File: src/rtl/fft_reorder_pkg.sv
// fft_reorder_pkg: shared bit-reverse helper and complex sample type for the FFT datapath
package fft_reorder_pkg;

  localparam int CPLX_W = 16;

  typedef struct packed {
    logic signed [CPLX_W-1:0] re;
    logic signed [CPLX_W-1:0] im;
  } cplx_t;

  // Reverse the low n bits of v; upper bits of the result are zero.
  function automatic logic [31:0] bitrev(input logic [31:0] v, input int n);
    logic [31:0] r;
    r = '0;
    for (int i = 0; i < n; i++) r[i] = v[n-1-i];
    return r;
  endfunction

endpackage

File: src/rtl/fft_reorder_bank.sv
// fft_reorder_bank: 2^N-entry register file, one sync write port, one async read port
module fft_reorder_bank #(
  parameter int N = 3,
  parameter int W = 16
) (
  input  logic           clk,
  input  logic           we,
  input  logic [N-1:0]   waddr,
  input  logic [2*W-1:0] wdata,
  input  logic [N-1:0]   raddr,
  output logic [2*W-1:0] rdata
);

  logic [2*W-1:0] mem [2**N];

  // Storage is intentionally not reset; validity is tracked by the owner.
  always_ff @(posedge clk)
    if (we) mem[waddr] <= wdata;

  assign rdata = mem[raddr];

endmodule

File: src/rtl/fft_reorder.sv
// fft_reorder: ping-pong bit-reversed to natural order reorder buffer; FFT_REORDER_STAT_EN adds frame_cnt
module fft_reorder
  import fft_reorder_pkg::*;
#(
  parameter int N = 3,
  parameter int W = 16
) (
  input  logic         clk,
  input  logic         rst_n,
  input  logic         in_valid,
  output logic         in_ready,
  input  logic [W-1:0] in_re,
  input  logic [W-1:0] in_im,
  output logic         out_valid,
  input  logic         out_ready,
  output logic [W-1:0] out_re,
  output logic [W-1:0] out_im,
  output logic         out_last
`ifdef FFT_REORDER_STAT_EN
  , output logic [15:0] frame_cnt
`endif
);

  localparam logic [N-1:0] LAST = {N{1'b1}};

  logic [N-1:0]   wcnt, rcnt, waddr;
  logic           wr_bank, rd_bank;
  logic [1:0]     full, full_nxt;
  logic           in_fire, out_fire, wlast, rlast;
  logic [2*W-1:0] rdata0, rdata1;

  assign in_ready  = !full[wr_bank];
  assign out_valid = full[rd_bank];
  assign out_last  = out_valid && (rcnt == LAST);
  assign in_fire   = in_valid && in_ready;
  assign out_fire  = out_valid && out_ready;
  assign wlast     = in_fire && (wcnt == LAST);
  assign rlast     = out_fire && out_last;
  assign waddr     = N'(bitrev(32'(wcnt), N));
  assign {out_re, out_im} = rd_bank ? rdata1 : rdata0;

  fft_reorder_bank #(.N(N), .W(W)) u_bank0 (
    .clk(clk), .we(in_fire && !wr_bank), .waddr(waddr), .wdata({in_re, in_im}),
    .raddr(rcnt), .rdata(rdata0)
  );

  fft_reorder_bank #(.N(N), .W(W)) u_bank1 (
    .clk(clk), .we(in_fire && wr_bank), .waddr(waddr), .wdata({in_re, in_im}),
    .raddr(rcnt), .rdata(rdata1)
  );

  // Set the bank just filled, clear the bank just drained; they are never the same bank.
  always_comb begin
    full_nxt = full;
    if (wlast) full_nxt[wr_bank] = 1'b1;
    if (rlast) full_nxt[rd_bank] = 1'b0;
  end

  // Counters, bank pointers and full flags.
  always_ff @(posedge clk)
    if (!rst_n) begin
      wcnt    <= '0;
      rcnt    <= '0;
      wr_bank <= 1'b0;
      rd_bank <= 1'b0;
      full    <= '0;
    end else begin
      if (in_fire) wcnt <= wcnt + 1'b1;
      if (out_fire) rcnt <= rcnt + 1'b1;
      if (wlast) wr_bank <= !wr_bank;
      if (rlast) rd_bank <= !rd_bank;
      full <= full_nxt;
    end

`ifdef FFT_REORDER_STAT_EN
  // Count frames fully delivered downstream.
  always_ff @(posedge clk)
    if (!rst_n) frame_cnt <= '0;
    else if (rlast) frame_cnt <= frame_cnt + 16'd1;
`endif

endmodule
File: config.mk
export PLATFORM = ihp-sg13g2
export DESIGN_NAME = fft_reorder
export DESIGN_NICKNAME = d
export VERILOG_FILES = /design/src/rtl/fft_reorder_pkg.sv /design/src/rtl/fft_reorder_bank.sv /design/src/rtl/fft_reorder.sv
export SDC_FILE = /design/constraint.sdc
export NUM_CORES = 1
export LEC_CHECK = 0
export ABC_AREA = 1
export CAP_MARGIN = 20
export CORE_MARGIN = 25
export CORE_UTILIZATION = 45
export CTS_CLUSTER_DIAMETER = 150
export DETAILED_ROUTE_END_ITERATION = 6
export DONT_BUFFER_PORTS = 1
export SLEW_MARGIN = 20
export SYNTH_ARGS = -nofsm -noshare
export SYNTH_HDL_FRONTEND = slang
export SYNTH_HIERARCHICAL = 1
export SYNTH_SLANG_ARGS = --single-unit
File: constraint.sdc
create_clock -name clk -period 1.3 [get_ports clk]
set_clock_uncertainty 0.15 [all_clocks]
set_input_delay 0.065 -clock clk [delete_from_list [all_inputs] [get_ports clk]]
set_output_delay 0.065 -clock clk [all_outputs]
set_load 0.01 [all_outputs]
==> results of run 1 <==
-- logic make-up after synthesis --
logic type	count (synthesis)
other cells	3
compound gates	578
simple gates	1677
mux	32
buf+inv	616
flops	522
-- registers in the layout, summed over array words and instances, names as in the netlist --
signal	flops
u_bank0/mem	256
u_bank1/mem	256
rcnt	3
wcnt	3
full	2
rd_bank	1
wr_bank	1
-- cells in the mapped netlist, drive strengths merged --
library cell / instances
tiehi: 3
buf: 214
nand2: 1186
a21oi: 130
nor2: 141
and3: 1
inv: 402
nor3: 4
nand3: 134
nand4: 2
and2: 3
nor2b: 75
mux2: 32
nand2b: 131
o21ai: 448
dfrbpq: 522
-- cells in the final DEF, fill, tap and decap left out, types with 87 or more instances in the layout --
| master | count |
|---|---|
| nand2_2 | 196 |
| dfrbpq_1 | 518 |
| o21ai_1 | 448 |
| nand2_1 | 990 |
| nor2_1 | 87 |
| buf_1 | 152 |
| buf_16 | 234 |
| nand3_1 | 134 |
| inv_1 | 390 |
| buf_8 | 164 |
| tiehi | 522 |
| a21oi_1 | 100 |
-- power by group --
| group | switching [mW] | internal (mW) | total [mW] |
|---|---|---|---|
| Sequential | 0.503 | 23.7 | 24.2 |
| Combinational | 1.88 | 1.36 | 3.24 |
| Clock | 5.18 | 10.9 | 16.1 |
-- layout make-up --
class                      count  area share (%)
inverter                     402           3.328
clock buffer                  98           6.440
timing repair buffer         585           18.57
sequential                   522           37.06
tie                          522           5.488
multi-input combinational   2287           29.12
-- final timing paths --
path,startpoint,endpoint,slack [ps],cells after the start
min,u_bank1/mem[6][10],u_bank1/mem[6][10],130,2
max reg2reg,full[1],u_bank1/mem[0][3],-140,11
min reg2reg,u_bank1/mem[6][10],u_bank1/mem[6][10],130,2
max,rcnt[2],out_im[5],-380,11
-- routing by layer --
metal   global-route usage [%]  wire [microns]
Metal2                   20.86           57220
Metal3                   14.92           48060
Metal4                  0.1311            3076
Metal5                       0             100
-- stage by stage --
| stage | total power, mW | worst slack [ps] | hold WS [ps] | std cells | setup TNS (ps) |
|---|---|---|---|---|---|
| floorplan | 26.26 | 130.6 | 0.5598 | 3947 | 0 |
| global placement | 26.93 | -209.7 | 17.10 | 4176 | -19130 |
| detailed placement | 27.02 | -385.1 | 19.18 | 4180 | -26460 |
| CTS | 43.41 | -425.2 | 41.92 | 4369 | -19410 |
| global route | 44.73 | -535.8 | 44.14 | 4416 | -44470 |
| finish | 43.53 | -380.3 | 131.2 | 4416 | -28600 |
-- tightest hold or removal path, stage by stage (launching register included) --
cell      delay [ps]
dfrbpq_1         170
nand2_1           40
o21ai_1           40
-- repair_timing --
item                                    4_1_cts  5_1_grt
pin swaps                                    49       35
setup buffers                                61       65
endpoints found under the setup margin      335      375
hold buffers                                 35        0
resized for setup                           332      357
hold endpoints to repair                    522        0
==> metrics.yaml, run 1 <==
clk_pin_slew_ps: 20
place.gp.congestion: 0.5585
startpoint_type: "flip-flop"
tapCellCount: 0
overflow: 0
synth_xor_area_share_pct: 0
violations: "max-fanout violations, negative setup slack"
core_sq_mm: 0.1140
crit_family: "buffers and inverters"
cts_tree: "built"
synth_comb_area_leader: "simple AND/OR/NAND/NOR gates"
clock_sinks: 522
crit_chain: "buf_8 > inv_16 > buf_16 > buf_16 > buf_16 > nand2_2 > nand3_1 > nand2_1 > nand2_2 > nand2_2 > mux2_2"
worstSkewPairLatency_ps: 330
synth_simple_gate_area_share_pct: 25.54
finalSetupViolCount: 379
multi_input_area_sq_mm: 0.02010
numCtsBuffers: 83
hold_viol_final: 0
placed_cell_area_sq_mm: 0.05722
antenna_cells: 0
max-cap-violations: 0
slew_viol_final: 0
ys_ff_latch: 522
dr.pass1.iters: 5
fin_nets: 4439
crit_fanout: 7
grt_first_pass_wirelength_mm: 160.1
drive_above_1_share_pct: 20.04
start_util_pct: 45.56
die-area_sq_mm: 0.1519
worst_slack_ps: -380.3
vias: 23470
rsz0062_at_grt: "true"
crit_slowest_cell: "dfrbpq_2"
path_class: "reg2out"
syn_avg_cell_area_sq_um: 15.15
htree_levels: 4
status: "finished with violations"
post-route-util_pct: 60.55
row_count: 89
n_fill_cell: 5679
grt_util_all_layers_pct: 8.842
totalWireLength_mm: 108.5
ctsRootBufferMaster: "buf_16"
ioPinCount: 71
clockBufferDepth: 3
yosysSeqAreaShare_pct: 49.23
antenna_found_initial: 1
crit_path_end_kind: "output pin"
syn_to_final_growth_pct: 32.89
die_h_microns: 389.8
yosysTopAreaCellShare_pct: 49.23
hpwl_mm: 78.00
drtIter0Drc: 1161
grt_max_degree: 17
cp.arrival_ps: 1470
regArea_sq_mm: 0.02558
drc: 0
wl_per_cell_microns: 24.56
ir_drop_mv: 18.57
yosysTopAreaCell: "dfrbpq_1"
yosys_warnings: 5
fin_crit_ps: 1680
relSlewSlack_pct: 86.85
post-route-period-util_pct: 129.3
drv_fanout: 1
worst-path-buf-inv: 5
grt_pass1_vias: 23430
synth.distinct_cells: 28
yosys-top-cells-area: "dfrbpq_1, nand2_1, o21ai_1"
yosys-mux-area-fraction_pct: 1.118
tightest_slew_ps: 329.7
synth_area_sq_mm: 0.05194
synth_compound_area_share_pct: 10.09
avgViaCountPerCell: 5.314
fmax_mhz: 595.1
cp.required_ps: 1090
final_cell_area_sq_mm: 0.06903
cellPowerDensity_mw_per_mm2: 630.6
hold_class: "reg2reg"
max_stage_delay_ps: 250
syn_inst: 3428
ant_nets: 0
die_w_microns: 389.8
p_leak_nw: 3429
io_buffers: 0
Power figures use the tool's default switching activity.
==> run 2, diff against run 1 <==
- clock period: 1.3 -> 1.73 ns (I/O delays scaled with it)
==> metrics.yaml, run 2 (synthesized netlist as in run 1, its figures left out) <==
final_cell_mix: "nand2_1, tiehi, dfrbpq_1"
path_class: "reg2out"
final_common_cell: "nand2_1"
p_total_mw: 32.41
startpoint_type: "flip-flop"
slew_viol_final: 0
overflow: 0
cts_tree: "built"
syn_to_final_growth_pct: 17.10
worstSkewPairLatency_ps: 330
place.gp.congestion: 0.5471
hold_class: "reg2reg"
status: "finished with violations"
instances_no_fill: 4238
tapCellCount: 0
row_count: 89
totalWireLength_mm: 101.3
ctsRootBufferMaster: "buf_16"
io_buffers: 0
drive_above_1_share_pct: 12.53
n_fill_cell: 6405
die-area_sq_mm: 0.1519
post-route-period-util_pct: 98.23
ioPinCount: 71
crit_path_end_kind: "output pin"
core_sq_mm: 0.1140
relSlewSlack_pct: 88.28
numCtsBuffers: 83
drtIter0Drc: 1143
max-cap-violations: 0
drc: 0
die_h_microns: 389.8
antenna_cells: 0
violations: "max-fanout violations"
grt_first_pass_wirelength_mm: 153.4
clock_sinks: 522
finalSetupViolCount: 0
fin_crit_ps: 1699
grt_util_all_layers_pct: 8.457
hpwl_mm: 75.05
crit_fanout: 8
largest_registers: "u_bank0/mem x256, u_bank1/mem x256"
vias: 22520
tightest_slew_ps: 293.8
avgViaCountPerCell: 5.314
clockBufferDepth: 3
htree_levels: 4
dr.pass1.iters: 5
p_leak_nw: 3696
grt_max_degree: 17
cellPowerDensity_mw_per_mm2: 532.8
cp.arrival_ps: 1460
ir_drop_mv: 24.44
grt_pass1_vias: 22620
rsz0062_at_grt: "true"
fin_nets: 4261
dp.cells: 4098
hold_viol_final: 0
die_w_microns: 389.8
ant_nets: 0
drv_fanout: 1
antenna_found_initial: 1
clk_pin_slew_ps: 20
fmax_mhz: 588.4
start_util_pct: 45.56
wl_per_cell_microns: 23.91
cp.required_ps: 1490
-- run 2: changes by cell type in the layout (fill, tap and decap cells not counted), moves of 29 or more --
cell | previous run | this run
a21oi_1 | 100 | 129
a21oi_2 | 30 | 1
buf_1 | 152 | 181
buf_16 | 234 | 107
buf_8 | 164 | 66
nand2_1 | 990 | 1067
nand2_2 | 196 | 119
nor2_1 | 87 | 122
nor2_2 | 54 | 19
-- run 2: routing by layer --
layer	wire, microns	GRT usage (%)	vias up
Metal2	52170	19.68	10010
Metal1	-	-	12120
Metal5	43	0	-
Metal3	46830	14.55	389
Metal4	2300	0.04643	4
-- run 2: final cells by class --
cell class | instances | area [sq um] | share of cell area, %
flip-flops and latches | 522 | 25580 | 42.05
multi-input cells | 2287 | 19540 | 32.12
clock buffers | 98 | 4445 | 7.308
tie cells | 522 | 3788 | 6.228
repair buffers | 407 | 5233 | 8.603
inverters | 402 | 2244 | 3.690
-- run 2: worst paths after layout --
path	start	end	slack, ps	depth (start not counted)
hold reg to reg	u_bank1/mem[0][4]	u_bank1/mem[0][4]	130	2
setup / recovery	rcnt[2]	out_re[2]	30	12
hold / removal	u_bank1/mem[0][4]	u_bank1/mem[0][4]	130	2
setup reg to reg	wr_bank	u_bank1/mem[2][11]	150	7
-- run 2: what timing repair did --
| item | in CTS | in global routing |
|---|---|---|
| hold buffers | 37 | 0 |
| setup endpoints to repair | 32 | 32 |
| setup buffers | 4 | 2 |
| gates resized for setup | 203 | 143 |
| pin swaps | 19 | 24 |
| hold endpoints to repair | 522 | 0 |
-- run 2: worst max-delay path, cell delays in order (launching register included) --
cell      delay, ps
dfrbpq_2        210
buf_16          100
buf_16           80
buf_16           70
buf_16           80
buf_16           80
nor2_2           50
nor2b_1          40
nand2_1          40
nand2_1          70
nand2_2          40
nand2_2          60
mux2_2          210
-- run 2: power breakdown --
part,total [mW],internal (mW),switching [mW]
Sequential,18.1,17.8,0.348
Clock,12.1,8.21,3.88
Combinational,2.17,0.843,1.33
Total,32.4,26.8,5.55
-- run 2: stage by stage --
step           hold slack (ps)  util, %  setup WS [ps]  instance area (sq um)  TNS, ps
2_1_floorplan            22.06        -          560.6                  55710        0
3_3_place_gp             44.51    47.35          189.2                  53980        0
3_5_place_dp             45.00    47.36          55.79                  54000        0
4_1_cts                  136.7    52.62         -31.31                  59990   -94.53
5_1_grt                  146.4    53.35         -90.47                  60830    -1262
6_report                 133.2    53.35          30.60                  60830        0
==> run 3, diff against run 2 <==
- PLACE_DENSITY: not set -> 0.72
==> metrics.yaml, run 3 (synthesized netlist as in run 1, its figures left out) <==
status: "finished with violations"
violations: "max-fanout violations"
cp-startpoint: "rcnt[2]"
dr.pass1.iters: 5
hold_viol_final: 0
core_sq_mm: 0.1140
crit_chain: "buf_16 > inv_8 > buf_16 > buf_4 > nand2_1 > nand3_1 > nand2_1 > nand2_1 > nand2_2 > mux2_2"
largest_registers: "u_bank0/mem x256, u_bank1/mem x256"
crit_family: "buffers and inverters"
place.gp.congestion: 0.5543
n_fill_cell: 6324
cellPowerDensity_mw_per_mm2: 531.7
startpoint_type: "flip-flop"
wl_metal3_mm: 45.76
max_stage_delay_ps: 210
io_buffers: 0
switching_share_pct: 17.07
post-route-period-util_pct: 96.67
tightest_slew_ps: 283.6
clk_pin_slew_ps: 30
fin_nets: 4267
final_cell_mix: "nand2_1, tiehi, dfrbpq_1"
grt_util_all_layers_pct: 8.310
wl_metal4_mm: 3.215
fmax_mhz: 597.9
overflow: 0
p_leak_nw: 3704
switchingPower_mw: 5.527
power_frac_seq_pct: 56.0
hold_class: "reg2reg"
p_int_mw: 26.85
crit_slowest_cell: "dfrbpq_2"
multi_input_area_sq_mm: 0.01949
die_h_microns: 389.8
tns_ps: 0
worst-path-buf-inv: 4
die-area_sq_mm: 0.1519
p_total_mw: 32.39
totalWireLength_mm: 100.2
clockBufferDepth: 3
drv_fanout: 1
rrSetupSlack_ps: 140
fin_crit_ps: 1672
wl_metal2_mm: 51.12
clkPwrFrac_pct: 37.3
avgViaCountPerCell: 5.356
reg2reg_to: "full[0]"
start_util_pct: 45.56
worst_hold_slack_ps: 133.8
r2r-start: "rcnt[1]"
ir_drop_mv: 23.19
finalSetupViolCount: 0
cp.depth: 10
antenna_cells: 0
cp.required_ps: 1490
regArea_sq_mm: 0.02558
htree_levels: 4
syn_to_final_growth_pct: 17.26
min_path_cells: 2
ioPinCount: 71
worstSetupEndpoint: "out_im[3]"
numCtsBuffers: 83
vias: 22730
crit_path_end_kind: "output pin"
r2r_cells: 7
drc: 0
antenna_found_initial: 1
cp.arrival_ps: 1440
relSlewSlack_pct: 88.69
clock_sinks: 522
crit_fanout: 8
max-cap-violations: 0
drtIter0Drc: 1169
cp_common_cell: "nand2_1"
grt_pass1_vias: 22400
worstSkewPairLatency_ps: 330
drive_above_1_share_pct: 12.79
ant_nets: 0
die_w_microns: 389.8
grt_first_pass_wirelength_mm: 152.4
ctsRootBufferMaster: "buf_16"
path_class: "reg2out"
grt_max_degree: 17
row_count: 89
tapCellCount: 0
final_common_cell: "nand2_1"
final_cell_area_sq_mm: 0.06091
hpwl_mm: 74.56
placed_cell_area_sq_mm: 0.05406
rsz0062_at_grt: "true"
combPwrFrac_pct: 6.7
cts_tree: "built"
wl_per_cell_microns: 23.60
slew_viol_final: 0
-- run 3: worst min-delay path: cells and delay by family (launching register included) --
kind	cells	cell delay [ps]
simple gates	1	40
compound gates	1	40
flops	1	170
-- run 3: final cells by class --
| type | instances | area share (%) |
|---|---|---|
| clock buffers | 98 | 7.298 |
| repair buffers | 413 | 8.797 |
| tie cells | 522 | 6.220 |
| flip-flops and latches | 522 | 42.00 |
| multi-input cells | 2287 | 32.01 |
| inverters | 402 | 3.682 |
-- run 3: power by group through the flow --
stage,Clock [mW],Sequential [mW],Combinational [mW]
floorplan,0,18.2,1.58
global placement,0,18.2,1.91
detailed placement,0,18.3,1.96
CTS,12.2,18.1,2.10
global route,12.6,18.2,2.45
finish,12.1,18.1,2.17
-- run 3: stage by stage --
stage	util [%]	setup slack, ps	cells
floorplan	-	560.6	3947
global placement	47.42	197.1	4102
detailed placement	47.42	161.2	4102
CTS	52.35	-22.28	4242
global route	53.42	-42.79	4244
finish	53.42	57.55	4244
-- run 3: worst min-delay path by stage --
stage                       start            endpoint  slack, ps
3_3_place_gp                rst_n             full[0]         40
5_1_grt        u_bank1/mem[4][25]  u_bank1/mem[4][25]        150
2_1_floorplan               rst_n             rcnt[2]         20
4_1_cts        u_bank0/mem[0][26]  u_bank0/mem[0][26]        140
3_5_place_dp                rst_n             full[0]         40
6_report       u_bank1/mem[1][31]  u_bank1/mem[1][31]        130
-- run 3: routing by layer --
layer   share of wire (%)  global-route usage (%)
Metal2                 51                   19.48
Metal5              0.072                       0
Metal4                3.2                 0.09014
Metal3                 46                   14.15
-- run 3: timing repair --
item / 4_1_cts / 5_1_grt
hold endpoints to repair: 522 / 0
setup endpoints to repair: 32 / 32
pin swaps: 0 / 36
setup buffers: 5 / 2
resized for setup: 134 / 211
hold buffers: 37 / 0
